`src/rtl/muldiv_controller.sv`:
```
// Multi-cycle multiply/divide sequencer owning the MIPS32 HI/LO pair (radix-2, 32 steps).
// Define MULDIV_DIV_EN to build the restoring divider; without it div/divu complete at once with illegal set.
module muldiv_controller #(
  parameter int WIDTH = 32
) (
  input  logic             clk,
  input  logic             reset,
  input  logic             start,
  input  logic [1:0]       op,
  input  logic [WIDTH-1:0] rs,
  input  logic [WIDTH-1:0] rt,
  input  logic             hi_we,
  input  logic             lo_we,
  input  logic [WIDTH-1:0] wdata,
  output logic             busy,
  output logic             done,
  output logic [WIDTH-1:0] hi,
  output logic [WIDTH-1:0] lo,
  output logic             div_by_zero,
  output logic             illegal
);

  localparam int CW = $clog2(WIDTH);

  typedef enum logic [1:0] {
    IDLE = 2'd0,
    CALC = 2'd1,
    FIX  = 2'd2
  } state_t;

  state_t          state;
  logic [CW-1:0]   cnt;

  logic             is_div;
  logic             prod_neg;
  logic [WIDTH-1:0] acc;
  logic [WIDTH-1:0] mq;
  logic [WIDTH-1:0] opb;

  logic             signed_op;
  logic             accept;

  // Two's-complement magnitude for signed ops; unsigned ops pass through.
  function automatic logic [WIDTH-1:0] magnitude(input logic signed [WIDTH-1:0] x,
                                                 input logic sgn);
    logic signed [WIDTH-1:0] negx;
    negx = -x;
    if (sgn && x[WIDTH-1])
      magnitude = $unsigned(negx);
    else
      magnitude = $unsigned(x);
  endfunction

  function automatic logic [WIDTH-1:0] cond_neg(input logic [WIDTH-1:0] x, input logic n);
    cond_neg = n ? (~x + 1'b1) : x;
  endfunction

  function automatic logic [2*WIDTH-1:0] cond_neg_wide(input logic [2*WIDTH-1:0] x,
                                                       input logic n);
    cond_neg_wide = n ? (~x + 1'b1) : x;
  endfunction

  assign signed_op = ~op[0];
  assign accept    = (state == IDLE) && start;

  // Multiply step: conditional add of the multiplicand, then shift {acc, mq} right.
  logic [WIDTH:0]     add_sum;
  logic [WIDTH-1:0]   mul_acc;
  logic [WIDTH-1:0]   mul_mq;
  logic [2*WIDTH-1:0] prod;

  assign add_sum = {1'b0, acc} + (mq[0] ? {1'b0, opb} : {(WIDTH+1){1'b0}});
  assign mul_acc = add_sum[WIDTH:1];
  assign mul_mq  = {add_sum[0], mq[WIDTH-1:1]};
  assign prod    = cond_neg_wide({acc, mq}, prod_neg);

`ifdef MULDIV_DIV_EN
  logic             rem_neg;
  logic [WIDTH-1:0] rs_orig;
  logic [WIDTH:0]   shifted;
  logic [WIDTH:0]   trial;
  logic             fits;
  logic [WIDTH-1:0] div_acc;
  logic [WIDTH-1:0] div_mq;
  logic [WIDTH-1:0] quot;
  logic [WIDTH-1:0] rem;
  logic             dz;

  // Remainder stays below the divisor, so bit WIDTH of the trial is exactly the borrow.
  assign shifted = {acc, mq[WIDTH-1]};
  assign trial   = shifted - {1'b0, opb};
  assign fits    = ~trial[WIDTH];
  assign div_acc = fits ? trial[WIDTH-1:0] : shifted[WIDTH-1:0];
  assign div_mq  = {mq[WIDTH-2:0], fits};
  assign quot    = cond_neg(mq, prod_neg);
  assign rem     = cond_neg(acc, rem_neg);
  assign dz      = (opb == '0);
`endif

  // Operand and accumulator registers carry no reset; control below qualifies them.
  always_ff @(posedge clk) begin
    if (accept) begin
      is_div   <= op[1];
      prod_neg <= signed_op & (rs[WIDTH-1] ^ rt[WIDTH-1]);
      acc      <= '0;
      mq       <= magnitude(rs, signed_op);
      opb      <= magnitude(rt, signed_op);
`ifdef MULDIV_DIV_EN
      rem_neg  <= signed_op & rs[WIDTH-1];
      rs_orig  <= rs;
`endif
    end else if (state == CALC) begin
`ifdef MULDIV_DIV_EN
      if (is_div) begin
        acc <= div_acc;
        mq  <= div_mq;
      end else
`endif
      begin
        acc <= mul_acc;
        mq  <= mul_mq;
      end
    end
  end

  always_ff @(posedge clk or posedge reset) begin
    if (reset) begin
      state       <= IDLE;
      cnt         <= '0;
      busy        <= 1'b0;
      done        <= 1'b0;
      hi          <= '0;
      lo          <= '0;
      div_by_zero <= 1'b0;
      illegal     <= 1'b0;
    end else begin
      done        <= 1'b0;
      div_by_zero <= 1'b0;
      illegal     <= 1'b0;
      case (state)
        IDLE: begin
          if (start) begin
            busy <= 1'b1;
            cnt  <= CW'(WIDTH - 1);
`ifdef MULDIV_DIV_EN
            state <= CALC;
`else
            state <= op[1] ? FIX : CALC;
`endif
          end else begin
            if (hi_we) hi <= wdata;
            if (lo_we) lo <= wdata;
          end
        end
        CALC: begin
          if (cnt == '0)
            state <= FIX;
          else
            cnt <= cnt - 1'b1;
        end
        FIX: begin
          state <= IDLE;
          busy  <= 1'b0;
          done  <= 1'b1;
          if (is_div) begin
`ifdef MULDIV_DIV_EN
            if (dz) begin
              lo          <= '1;
              hi          <= rs_orig;
              div_by_zero <= 1'b1;
            end else begin
              lo <= quot;
              hi <= rem;
            end
`else
            illegal <= 1'b1;
`endif
          end else begin
            hi <= prod[2*WIDTH-1:WIDTH];
            lo <= prod[WIDTH-1:0];
          end
        end
        default: begin
          state <= IDLE;
          busy  <= 1'b0;
        end
      endcase
    end
  end

endmodule
```
`config.mk`:
```
export PLATFORM = asap7
export DESIGN_NAME = muldiv_controller
export DESIGN_NICKNAME = d
export VERILOG_FILES = /design/src/rtl/muldiv_controller.sv
export SDC_FILE = /design/constraint.sdc
export NUM_CORES = 1
export LEC_CHECK = 0
export ABC_AREA = 1
export BUFFER_PORTS_ARGS = -buffer_cell BUFx2_ASAP7_75t_R
export CAP_MARGIN = 40
export CORE_MARGIN = 2
export CORE_UTILIZATION = 59
export CORNER = BC
export DETAILED_ROUTE_END_ITERATION = 16
export GPL_TIMING_DRIVEN = 0
export PLACE_DENSITY = 0.78
export SYNTH_ARGS = -nofsm -noshare
export SYNTH_HDL_FRONTEND = slang
export SYNTH_SLANG_ARGS = --single-unit
export TNS_END_PERCENT = 20
```
`constraint.sdc`:
```
# times in ps, capacitances in fF
create_clock -name clk -period 570 [get_ports clk]
set_clock_uncertainty 10 [all_clocks]
set_input_delay 28.5 -clock clk [delete_from_list [all_inputs] [get_ports clk]]
set_output_delay 28.5 -clock clk [all_outputs]
set_load 5 [all_outputs]
```
==> flow_metrics.py, run 1 <==
metrics = {
    "run_status": {
        "run_status": "complete, no violations",
    },
    "setup_path": {
        "slowest_delay_ps": 55,
        "crit_arrival_ps": 364,
        "cp_max_fo": 10,
        "critical_path.cell_chain": "INVx1, NOR2x1, INVx1, BUFx2, BUFx4, AOI21x1, BUFx2, AOI22x1, BUFx2",
        "slowest_cp_cell": "DFFASRHQNx1_ASAP7_75t_R",
        "worstSetupEndpointType": "register",
        "setup.worst_path.start_class": "register",
        "setup.worst_path.class": "register to register",
        "critical-path-top-cell-by-count": "BUFx2_ASAP7_75t_R",
        "timing.reg2reg.setup_slack_ps": 249,
        "timing.critical_path.required_ps": 613,
    },
    "yosys": {
        "count_of_mapped_cells_out_of_synthesis": 2010,
        "post-synth-top-area-fraction_pct": 12.31,
        "share_of_flip_flops_with_an_asynchronous_set_or_reset_pct": 43.02,
        "syn_area_um2": 232.1,
        "synthesis.yosys.warnings": 1,
        "number_of_distinct_library_cells_after_synthesis": 49,
        "yosys_most_used_dff": "DFFHQNx1_ASAP7_75t_R",
        "synth.area.top_cells": "DFFHQNx1_ASAP7_75t_R, DFFASRHQNx1_ASAP7_75t_R, NOR2x1_ASAP7_75t_R, AOI21x1_ASAP7_75t_R, NAND2x1_ASAP7_75t_R",
        "synth.avg_cell_area_um2": 0.1155,
        "synth-seq-area-share_pct": 24.40,
        "synth_seq_cells": 172,
        "synth_area_leader_cell": "DFFHQNx1_ASAP7_75t_R",
    },
    "sta": {
        "setup_violations": 0,
        "fin_tns_setup_ps": 0,
        "min_period_ps": 320.8,
        "report.final.hold_viol_count": 0,
        "setup_repair_after_global_routing_missed_its_margin": "false",
        "final-max-slew-violation-count": 0,
        "max_freq_mhz": 3117,
        "final.period_utilization_pct": 56.28,
        "maxSlewHeadroom_pct": 72.90,
        "tightestPinTransition_ps": 86.73,
    },
    "clocking": {
        "postCtsSetupBuffers": 0,
        "cts_max_path_buffers": 2,
        "cts_repair_resize_count": 0,
        "cts_inserted_buffers": 17,
        "cts_root_buf": "BUFx4_ASAP7_75t_R",
        "cts_tree": "done",
        "h-tree-depth": 4,
        "clkLatencyLatePin_ps": 67,
        "cts_num_sinks": 172,
        "clock_pin_slew_on_the_worst_setup_and_hold_paths_ps": 15,
    },
    "detailed_routing": {
        "route.detailed.wl_per_inst_um": 2.414,
        "drt_iter0_drc": 424,
        "finalWirelength_um": 6434,
        "drt-vias-per-instance": 7.453,
        "detail-route-antenna-nets": 0,
        "route.vias.total": 19860,
        "drt_first_pass_iters": 4,
        "drt_drc_violations_left": 0,
    },
    "cells_and_area": {
        "layout.filler_cells": 1967,
        "final_nets": 2612,
        "post_route_cells_drive_above_1_share_pct": 34.83,
        "area_growth_synth_to_finish_pct": 18.66,
        "antenna_cells_inserted": 0,
    },
    "floorplanning": {
        "row_count": 72,
        "pin_count": 171,
        "initial_utilization_pct": 60.41,
        "floorplan.die.height_um": 23.83,
        "die_width_um": 23.83,
        "floorplan.core_area_um2": 384.2,
        "fp.dieArea_um2": 568.1,
    },
    "flow_run": {
        "max_cap_violations": 0,
    },
    "global_route": {
        "via_count_of_the_first_global_routing_pass": 17810,
        "grt_util_all_layers_pct": 13.52,
        "wire_length_of_the_first_global_routing_pass_um": 9747,
        "grt.overflow.total": 0,
        "largest_net_degree_at_the_start_of_global_routing": 34,
    },
    "power_and_ir_drop": {
        "max-vdd-ir-drop_uv": 5148,
        "p_leak_nw": 163.5,
        "power_mw": 4.622,
        "cellPowerDensity_nw_per_um2": 16780,
    },
    "placed_design": {
        "place.port_buffers": 169,
        "place.detailed.hpwl_um": 5168,
        "place.gp.congestion": 0.6227,
    },
    "worst_hold_path": {
        "hold_class": "input pin to register",
    },
}
==> registers in the layout, summed over array words and instances (netlist names) <==
register	flops
acc	32
state	2
busy	1
is_div	1
mq	32
prod_neg	1
cnt	5
lo	32
done	1
illegal	1
hi	32
opb	32
==> cell usage in the layout (no fill, tap or decap), drive strengths merged, types with 2 or more instances in the layout <==
cell         n
NOR3        17
NAND3       37
XOR2        96
TIEHI       74
OAI21      116
DFFHQN      98
AOI221       2
NOR2       276
AO21       142
DFFASRHQN   74
AND2        63
OA22        12
OA211        2
AO32         8
OR4          7
BUF        529
OA21       118
AOI22       22
AOI21      186
AND4        21
XNOR2       13
INV        303
CKINVDC      2
OR3          2
AO221        2
AND3        49
NAND2      204
OR2         19
OAI22       21
==> area by class of cell <==
cell class,count,area (um^2),area share [%]
Clock inverter,10,1.458,0.5294
Buffer,101,8.719,3.166
Timing Repair Buffer,406,30.09,10.93
Sequential cell,172,56.63,20.56
Multi-Input combinational cell,1440,153.6,55.79
Tie cell,75,3.281,1.191
Clock buffer,22,4.345,1.578
Tap cell,144,4.199,1.525
Inverter,295,13.03,4.733
==> worst max-delay path, delay by kind of cell (launching register included) <==
kind	cells	cell delay (ps)
buffers and inverters	6	180
AO/OA/AOI/OAI	2	18
flip-flops	1	55
AND/OR/NAND/NOR	1	35
==> synth_stat cells, types with 2 or more instances <==
cell	count
AND3x1_ASAP7_75t_R	49
NAND3x2_ASAP7_75t_R	2
XNOR2x2_ASAP7_75t_R	13
OA21x2_ASAP7_75t_R	118
OR4x1_ASAP7_75t_R	6
NAND2x1_ASAP7_75t_R	203
OA211x2_ASAP7_75t_R	2
INVx2_ASAP7_75t_R	2
AND4x2_ASAP7_75t_R	2
NOR2x2_ASAP7_75t_R	5
OAI22x1_ASAP7_75t_R	21
AOI22x1_ASAP7_75t_R	22
INVx1_ASAP7_75t_R	290
BUFx4_ASAP7_75t_R	2
OR2x2_ASAP7_75t_R	18
AOI221x1_ASAP7_75t_R	2
AO32x1_ASAP7_75t_R	8
NAND3x1_ASAP7_75t_R	35
OR3x1_ASAP7_75t_R	2
BUFx12f_ASAP7_75t_R	4
OA22x2_ASAP7_75t_R	12
AO21x1_ASAP7_75t_R	142
DFFASRHQNx1_ASAP7_75t_R	74
BUFx6f_ASAP7_75t_R	2
OAI21x1_ASAP7_75t_R	116
NOR2x1_ASAP7_75t_R	271
AND2x2_ASAP7_75t_R	63
AOI21x1_ASAP7_75t_R	186
BUFx3_ASAP7_75t_R	7
XOR2x2_ASAP7_75t_R	95
DFFHQNx1_ASAP7_75t_R	98
AO221x1_ASAP7_75t_R	2
INVx3_ASAP7_75t_R	3
AND4x1_ASAP7_75t_R	19
NOR3x1_ASAP7_75t_R	17
BUFx2_ASAP7_75t_R	84
==> through the flow <==
step | setup slack [ps] | instance area, um^2 | hold WS (ps) | std cells | util (%)
after floorplan | 290.0 | 235.3 | 13.80 | 2083 | -
after global placement | 269.0 | 251.8 | 28.55 | 2396 | 65.54
after detailed placement | 267.4 | 252.5 | 28.54 | 2398 | 65.71
after CTS | 256.8 | 275.4 | 0.1278 | 2665 | 71.68
after global routing | 239.9 | 275.4 | 1.175 | 2665 | 71.68
final | 249.2 | 275.4 | 3.175 | 2665 | 71.68
==> final timing paths <==
path                           to      start  cells past startpoint
max                         hi[5]   state[0]                      9
min                        hi[31]  wdata[31]                      6
max reg2reg                 hi[5]   state[0]                      9
min reg2reg                lo[14]     lo[14]                      1
max in group asynchronous  cnt[3]      reset                      8
min in group asynchronous  lo[23]      reset                      7
==> cells by family (layout without fill, tap and decap cells) <==
kind of cell	count (synthesis)	in the layout	synth area share [%]
xor gates and xnor gates	109	109	7.538
other	2	75	0.03769
adders and majority gates	1	1	0.08795
DFF	172	172	24.40
and+or+nand+nor	697	697	28.46
buffers and inverters	396	834	9.366
AOI/OAI and AO/OA	633	633	30.11
==> where the power goes <==
group	switching, mW	internal [mW]
Clock	0.198	0.228
Sequential	0.202	0.860
Combinational	1.89	1.25
==> layer usage <==
metal | track usage (%) | wire (um) | up-vias
M7 | 0 | 0 | -
M6 | 0 | 7 | 0
M5 | 1.998 | 105 | 4
M4 | 3.319 | 970 | 111
M3 | 27.41 | 3101 | 1524
M2 | 32.81 | 2249 | 10780
M1 | - | - | 7441
==> repair_timing <==
action	in CTS	in global routing
endpoints found under the setup margin	0	0
endpoints found under the hold margin	206	0
hold buffers	235	0
Power figures use the tool's default switching activity.
==> run 2, diff against run 1 <==
ABC_AREA = 0   (was 1)
PLACE_DENSITY = 0.79   (was 0.78)
clock period = 320 ps   (was 570 ps; I/O delays follow)
==> flow_metrics.py, run 2 <==
metrics = {
    "run_status": {
        "run_status": "complete, no violations",
    },
    "global_route": {
        "largest_net_degree_at_the_start_of_global_routing": 41,
        "grt_util_all_layers_pct": 14.31,
        "via_count_of_the_first_global_routing_pass": 16560,
        "grt.overflow.total": 0,
        "wire_length_of_the_first_global_routing_pass_um": 9277,
    },
    "floorplanning": {
        "die_width_um": 22.70,
        "floorplan.core_area_um2": 342.0,
        "row_count": 68,
        "pin_count": 171,
        "floorplan.die.height_um": 22.70,
        "fp.dieArea_um2": 515.2,
        "initial_utilization_pct": 60.31,
    },
    "power_and_ir_drop": {
        "power_frac_seq_pct": 22.3,
        "comb_power_share_pct": 68.4,
        "power.switching_mw": 3.642,
        "max-vdd-ir-drop_uv": 10440,
        "cellPowerDensity_nw_per_um2": 32310,
        "swShare_pct": 43.70,
        "power_report.internal_total_mw": 4.691,
        "power_frac_clock_pct": 9.3,
        "p_leak_nw": 159.6,
    },
    "sta": {
        "final.period_utilization_pct": 98.87,
        "setup_violations": 0,
        "max_freq_mhz": 3161,
        "setup_repair_after_global_routing_missed_its_margin": "true",
        "maxSlewHeadroom_pct": 61.57,
        "final-max-slew-violation-count": 0,
        "tightestPinTransition_ps": 123.0,
        "setup_ws_ps": 3.624,
        "worst_hold_slack_ps": 1.288,
        "min_period_ps": 316.4,
        "report.final.hold_viol_count": 0,
    },
    "setup_path": {
        "setup.worst_path.start_class": "register",
        "worstSetupEndpointType": "register",
        "setup.worst_path.class": "register to register",
        "crit_arrival_ps": 369,
        "cp_max_fo": 7,
        "timing.critical_path.required_ps": 372,
    },
    "yosys": {
        "post-synth-top-area-fraction_pct": 13.85,
        "synth-seq-area-share_pct": 27.45,
        "number_of_distinct_library_cells_after_synthesis": 40,
        "count_of_mapped_cells_out_of_synthesis": 1657,
        "synthesis.yosys.warnings": 1,
        "share_of_flip_flops_with_an_asynchronous_set_or_reset_pct": 43.02,
        "largest_family_of_logic_cells_by_synthesized_area": "compound AO/OA/AOI/OAI gates",
        "post-synth-top-count-cell": "AO21x1_ASAP7_75t_R",
        "netlist_top_cells_count": "AO21x1_ASAP7_75t_R, BUFx2_ASAP7_75t_R, INVx1_ASAP7_75t_R",
        "yosys_most_used_dff": "DFFHQNx1_ASAP7_75t_R",
        "synth-compound-area-share_pct": 28.21,
        "synth.area.top_cells": "DFFHQNx1_ASAP7_75t_R, DFFASRHQNx1_ASAP7_75t_R, XNOR2x2_ASAP7_75t_R, AO21x1_ASAP7_75t_R, OA21x2_ASAP7_75t_R",
        "synth_simple_gate_area_share_pct": 22.96,
        "synth_area_leader_cell": "DFFHQNx1_ASAP7_75t_R",
        "yosys.area_share.xor_xnor_pct": 12.99,
        "syn_area_um2": 206.3,
        "synth_seq_cells": 172,
        "arithmetic_cell_share_of_the_synthesized_area_counting_full_adders_half_adders_and_majority_gates_pct": 0.6078,
        "synth.avg_cell_area_um2": 0.1245,
    },
    "placed_design": {
        "place.gp.congestion": 0.6543,
        "place.detailed.hpwl_um": 4703,
        "dp_slack_ps": -55.92,
        "place.port_buffers": 169,
        "post_place_instance_area_um2": 226.7,
    },
    "detailed_routing": {
        "route.vias.total": 18970,
        "route.detailed.wl_per_inst_um": 2.635,
        "drt-vias-per-instance": 7.946,
        "drt_first_pass_iters": 4,
        "drt_drc_violations_left": 0,
        "drt_iter0_drc": 611,
        "detail-route-antenna-nets": 0,
        "finalWirelength_um": 6289,
    },
    "cells_and_area": {
        "mostFrequentLayoutCell": "BUFx2_ASAP7_75t_R",
        "most-common-layout-cells": "BUFx2_ASAP7_75t_R, AO21x1_ASAP7_75t_R, INVx1_ASAP7_75t_R",
        "area_growth_synth_to_finish_pct": 25.02,
        "final_nets": 2342,
        "final_design_area_no_fill_um2": 257.9,
        "final_core_util_pct": 75.40,
        "seqCellArea_um2": 56.63,
        "multi_input_comb_area_um2": 134.3,
        "post_route_cells_drive_above_1_share_pct": 51.22,
        "layout.filler_cells": 1689,
        "antenna_cells_inserted": 0,
    },
    "clocking": {
        "h-tree-depth": 4,
        "cts_inserted_buffers": 17,
        "cts_num_sinks": 172,
        "cts_root_buf": "BUFx4_ASAP7_75t_R",
        "cts_tree": "done",
        "cts_max_path_buffers": 2,
        "clkLatencyLatePin_ps": 67,
        "clock_pin_slew_on_the_worst_setup_and_hold_paths_ps": 18,
    },
    "worst_hold_path": {
        "hold_class": "input pin to register",
    },
    "flow_run": {
        "max_cap_violations": 0,
    },
}
run 2: cell families after synthesis:
family / Yosys count
adder cells (fa/ha/maj): 9
flip-flops: 172
AO/OA/AOI/OAI: 523
AND/OR/NAND/NOR: 512
buffers and inverters: 272
other: 2
XOR/XNOR: 167
run 2: cell type report:
type	instances	area share [%]
plain buffers	134	4.036
clock buffers	17	1.306
clock inverters	15	1.470
inverters	134	2.278
multi-input cells	1211	52.07
flip-flops and latches	172	21.96
well taps	136	1.538
tie cells	75	1.272
repair buffers	493	14.08
run 2: through the flow:
step | std cells | power [mW] | TNS (ps)
2_1_floorplan | 1730 | 6.476 | -73.41
3_3_place_gp | 2035 | 7.237 | -519.7
3_5_place_dp | 2036 | 7.297 | -564.3
4_1_cts | 2388 | 8.234 | -0.8587
5_1_grt | 2387 | 8.522 | -6.239
6_report | 2387 | 8.334 | 0
run 2: timing repair:
| item | in CTS | in global routing |
|---|---|---|
| setup buffers | 5 | 1 |
| hold buffers | 317 | 0 |
| hold endpoints to repair | 167 | 0 |
| pin swaps | 7 | 10 |
| resized for setup | 13 | 11 |
| gates cloned | 0 | 0 |
| setup endpoints to repair | 18 | 17 |
run 2: layer usage:
layer  track usage, %  part of all wire (%)  vias to the layer above  wire (um)
M1                  -                     -                     6884          -
M2              33.19                    34                    10180       2119
M3              29.71                    49                     1672       3068
M4              3.403                    14                      225        893
M5              3.033                   3.2                        4        203
M6                  0                 0.064                        0          4
M7                  0                     0                        -          0
run 2: path summary, 6_finish.rpt:
| kind | from | endpoint | slack [ps] | depth (start not counted) |
|---|---|---|---|---|
| min in group asynchronous | reset | lo[14] | 3 | 7 |
| setup / recovery | mq[0] | acc[23] | 4 | 11 |
| hold reg to reg | lo[22] | lo[22] | 30 | 1 |
| setup reg to reg | mq[0] | acc[23] | 4 | 11 |
| hold / removal | op[0] | prod_neg | 1 | 7 |
| max in group asynchronous | reset | hi[27] | 234 | 7 |
run 2: worst max-delay path: stages, from the launching register on:
cell,delay [ps]
DFFHQNx1_ASAP7_75t_R,40
BUFx6f_ASAP7_75t_R,17
BUFx4f_ASAP7_75t_R,18
OR3x2_ASAP7_75t_R,33
FAx1_ASAP7_75t_R,34
OA211x2_ASAP7_75t_R,28
OR3x1_ASAP7_75t_R,14
AO21x2_ASAP7_75t_R,23
AND3x1_ASAP7_75t_R,23
OA211x2_ASAP7_75t_R,27
NOR3x1_ASAP7_75t_R,14
OR4x1_ASAP7_75t_R,27
run 2: power by group through the flow:
| stage | Combinational [mW] | Clock (mW) | Sequential (mW) |
|---|---|---|---|
| after detailed placement | 5.42 | 0 | 1.88 |
| after global routing | 5.85 | 0.796 | 1.88 |
| after CTS | 5.61 | 0.772 | 1.85 |
| final | 5.70 | 0.777 | 1.86 |
| after floorplan | 4.66 | 0 | 1.82 |
| after global placement | 5.36 | 0 | 1.87 |
==> run 3, diff against run 2 <==
REMOVE_ABC_BUFFERS = 1   (was unset)
clock period = 350 ps   (was 320 ps; I/O delays follow)
==> flow_metrics.py, run 3 (same netlist as run 2, synthesis figures left out) <==
metrics = {
    "run_status": {
        "run_status": "finished with violations",
        "violations_in_the_final_reports": "negative setup slack",
    },
    "clocking": {
        "cts_inserted_buffers": 17,
        "cts_tree": "done",
        "cts_max_path_buffers": 2,
        "h-tree-depth": 4,
        "postCtsSetupBuffers": 0,
        "clock_pin_slew_on_the_worst_setup_and_hold_paths_ps": 16,
        "clkLatencyLatePin_ps": 66,
        "cts_num_sinks": 172,
        "cts_root_buf": "BUFx4_ASAP7_75t_R",
    },
    "worst_hold_path": {
        "hold_class": "input pin to register",
    },
    "placed_design": {
        "placed_cells": 1911,
        "dp_slack_ps": -61.95,
        "post_place_instance_area_um2": 220.0,
        "place.detailed.hpwl_um": 3913,
        "place.gp.congestion": 0.6091,
        "place.port_buffers": 169,
    },
    "global_route": {
        "global_route.usage.m2_pct": 28.79,
        "wire_length_of_the_first_global_routing_pass_um": 8396,
        "m4_usage_pct": 3.440,
        "largest_net_degree_at_the_start_of_global_routing": 51,
        "grtUsagem3_pct": 25.88,
        "global_route.peak_usage_layer": "M2",
        "grt_util_all_layers_pct": 12.60,
        "via_count_of_the_first_global_routing_pass": 16020,
        "grt.overflow.total": 0,
    },
    "sta": {
        "min_period_ps": 356.2,
        "fin_tns_setup_ps": -25.78,
        "setup_violations": 6,
        "max_freq_mhz": 2808,
        "setup_repair_after_global_routing_missed_its_margin": "true",
        "setup_ws_ps": -6.185,
        "final.period_utilization_pct": 101.8,
        "final-max-slew-violation-count": 0,
        "maxSlewHeadroom_pct": 54.51,
        "tightestPinTransition_ps": 145.6,
        "report.final.hold_viol_count": 0,
    },
    "cells_and_area": {
        "layout.filler_cells": 1700,
        "final_core_util_pct": 72.64,
        "post_route_cells_drive_above_1_share_pct": 48.20,
        "antenna_cells_inserted": 0,
        "final_nets": 2203,
        "mostFrequentLayoutCell": "BUFx2_ASAP7_75t_R",
        "most-common-layout-cells": "BUFx2_ASAP7_75t_R, AO21x1_ASAP7_75t_R, INVx1_ASAP7_75t_R",
        "layout.cells.non_filler": 2248,
        "area_growth_synth_to_finish_pct": 20.44,
        "final_design_area_no_fill_um2": 248.5,
    },
    "detailed_routing": {
        "route.detailed.wl_per_inst_um": 2.451,
        "detailroute.wirelength.m3_um": 2690,
        "finalWirelength_um": 5509,
        "drt_iter0_drc": 465,
        "wirelength_m2_um": 1879,
        "drt-vias-per-instance": 7.944,
        "detail-route-antenna-nets": 0,
        "drt_drc_violations_left": 0,
        "m4WireLength_um": 757,
        "drt_first_pass_iters": 5,
        "route.vias.total": 17860,
    },
    "setup_path": {
        "worstSetupEndpointType": "register",
        "slowest_cp_cell": "DFFHQNx3_ASAP7_75t_R",
        "timing.critical_path.required_ps": 391,
        "cp_max_fo": 34,
        "slowest_delay_ps": 74,
        "setup.worst_path.start_class": "register",
        "setup.worst_path.class": "register to register",
        "critical_path.cell_chain": "BUFx16f, BUFx16f, OAI21x1, AND4x2, AND2x2, AND4x1, AND2x2, AO21x1, XNOR2x2, OAI21x1",
        "crit_arrival_ps": 397,
    },
    "floorplanning": {
        "row_count": 68,
        "initial_utilization_pct": 60.31,
        "die_width_um": 22.70,
        "fp.dieArea_um2": 515.2,
        "pin_count": 171,
        "floorplan.core_area_um2": 342.0,
        "floorplan.die.height_um": 22.70,
    },
    "power_and_ir_drop": {
        "p_leak_nw": 155.2,
        "max-vdd-ir-drop_uv": 8225,
        "cellPowerDensity_nw_per_um2": 29390,
    },
    "flow_run": {
        "max_cap_violations": 0,
    },
}
==> run 3: repair_timing <==
item	CTS	global route
hold buffers	303	0
hold endpoints to repair	180	0
gates resized for setup	4	8
pin swaps	1	3
setup endpoints to repair	28	32
cloned	1	1
==> run 3: worst paths after layout <==
check                      startpoint      end  slack, ps  depth (start not counted)
min                         wdata[17]   lo[17]          2                          6
max                             mq[0]  acc[26]         -6                         10
max reg2reg                     mq[0]  acc[26]         -6                         10
min in group asynchronous       reset   lo[13]          3                          7
min reg2reg                    hi[10]   hi[10]         30                          1
max in group asynchronous       reset    hi[3]        272                          8
==> run 3: worst max-delay path: cells and delay by family (launching register included) <==
kind	cells	cell delay (ps)
AOI/OAI and AO/OA	3	44
and+or+nand+nor	4	102
DFF	1	74
buffers and inverters	2	58
xor gates and xnor gates	1	26
==> run 3: metal layers <==
metal  up-vias  share of wire (%)
M1        6608                  -
M2        9660                 34
M3        1432                 49
M4         155                 14
M5           2                3.3
M6           0              0.018
M7           -                  0
==> run 3: where the power goes <==
part	total, mW	switching [mW]	internal (mW)
registers	2.05	0.654	1.40
clock network	0.664	0.317	0.347
logic	4.59	2.13	2.46
total	7.30	3.10	4.20
==> run 3: per-stage QoR <==
step	power (mW)	hold slack (ps)
floorplan	5.835	2.803
global placement	6.494	17.91
detailed placement	6.452	18.31
CTS	7.232	0.07184
global route	7.499	0.005634
finish	7.302	1.769
==> run 3: cell type report <==
class	count	area [um^2]	area share [%]
timing repair buffer	486	38.61	15.54
clock buffer	22	4.126	1.661
inverter	134	5.934	2.388
tap	136	3.966	1.596
clock inverter	10	1.604	0.6455
sequential	172	56.67	22.81
tie	75	3.281	1.320
multi-input combinational	1213	134.3	54.04
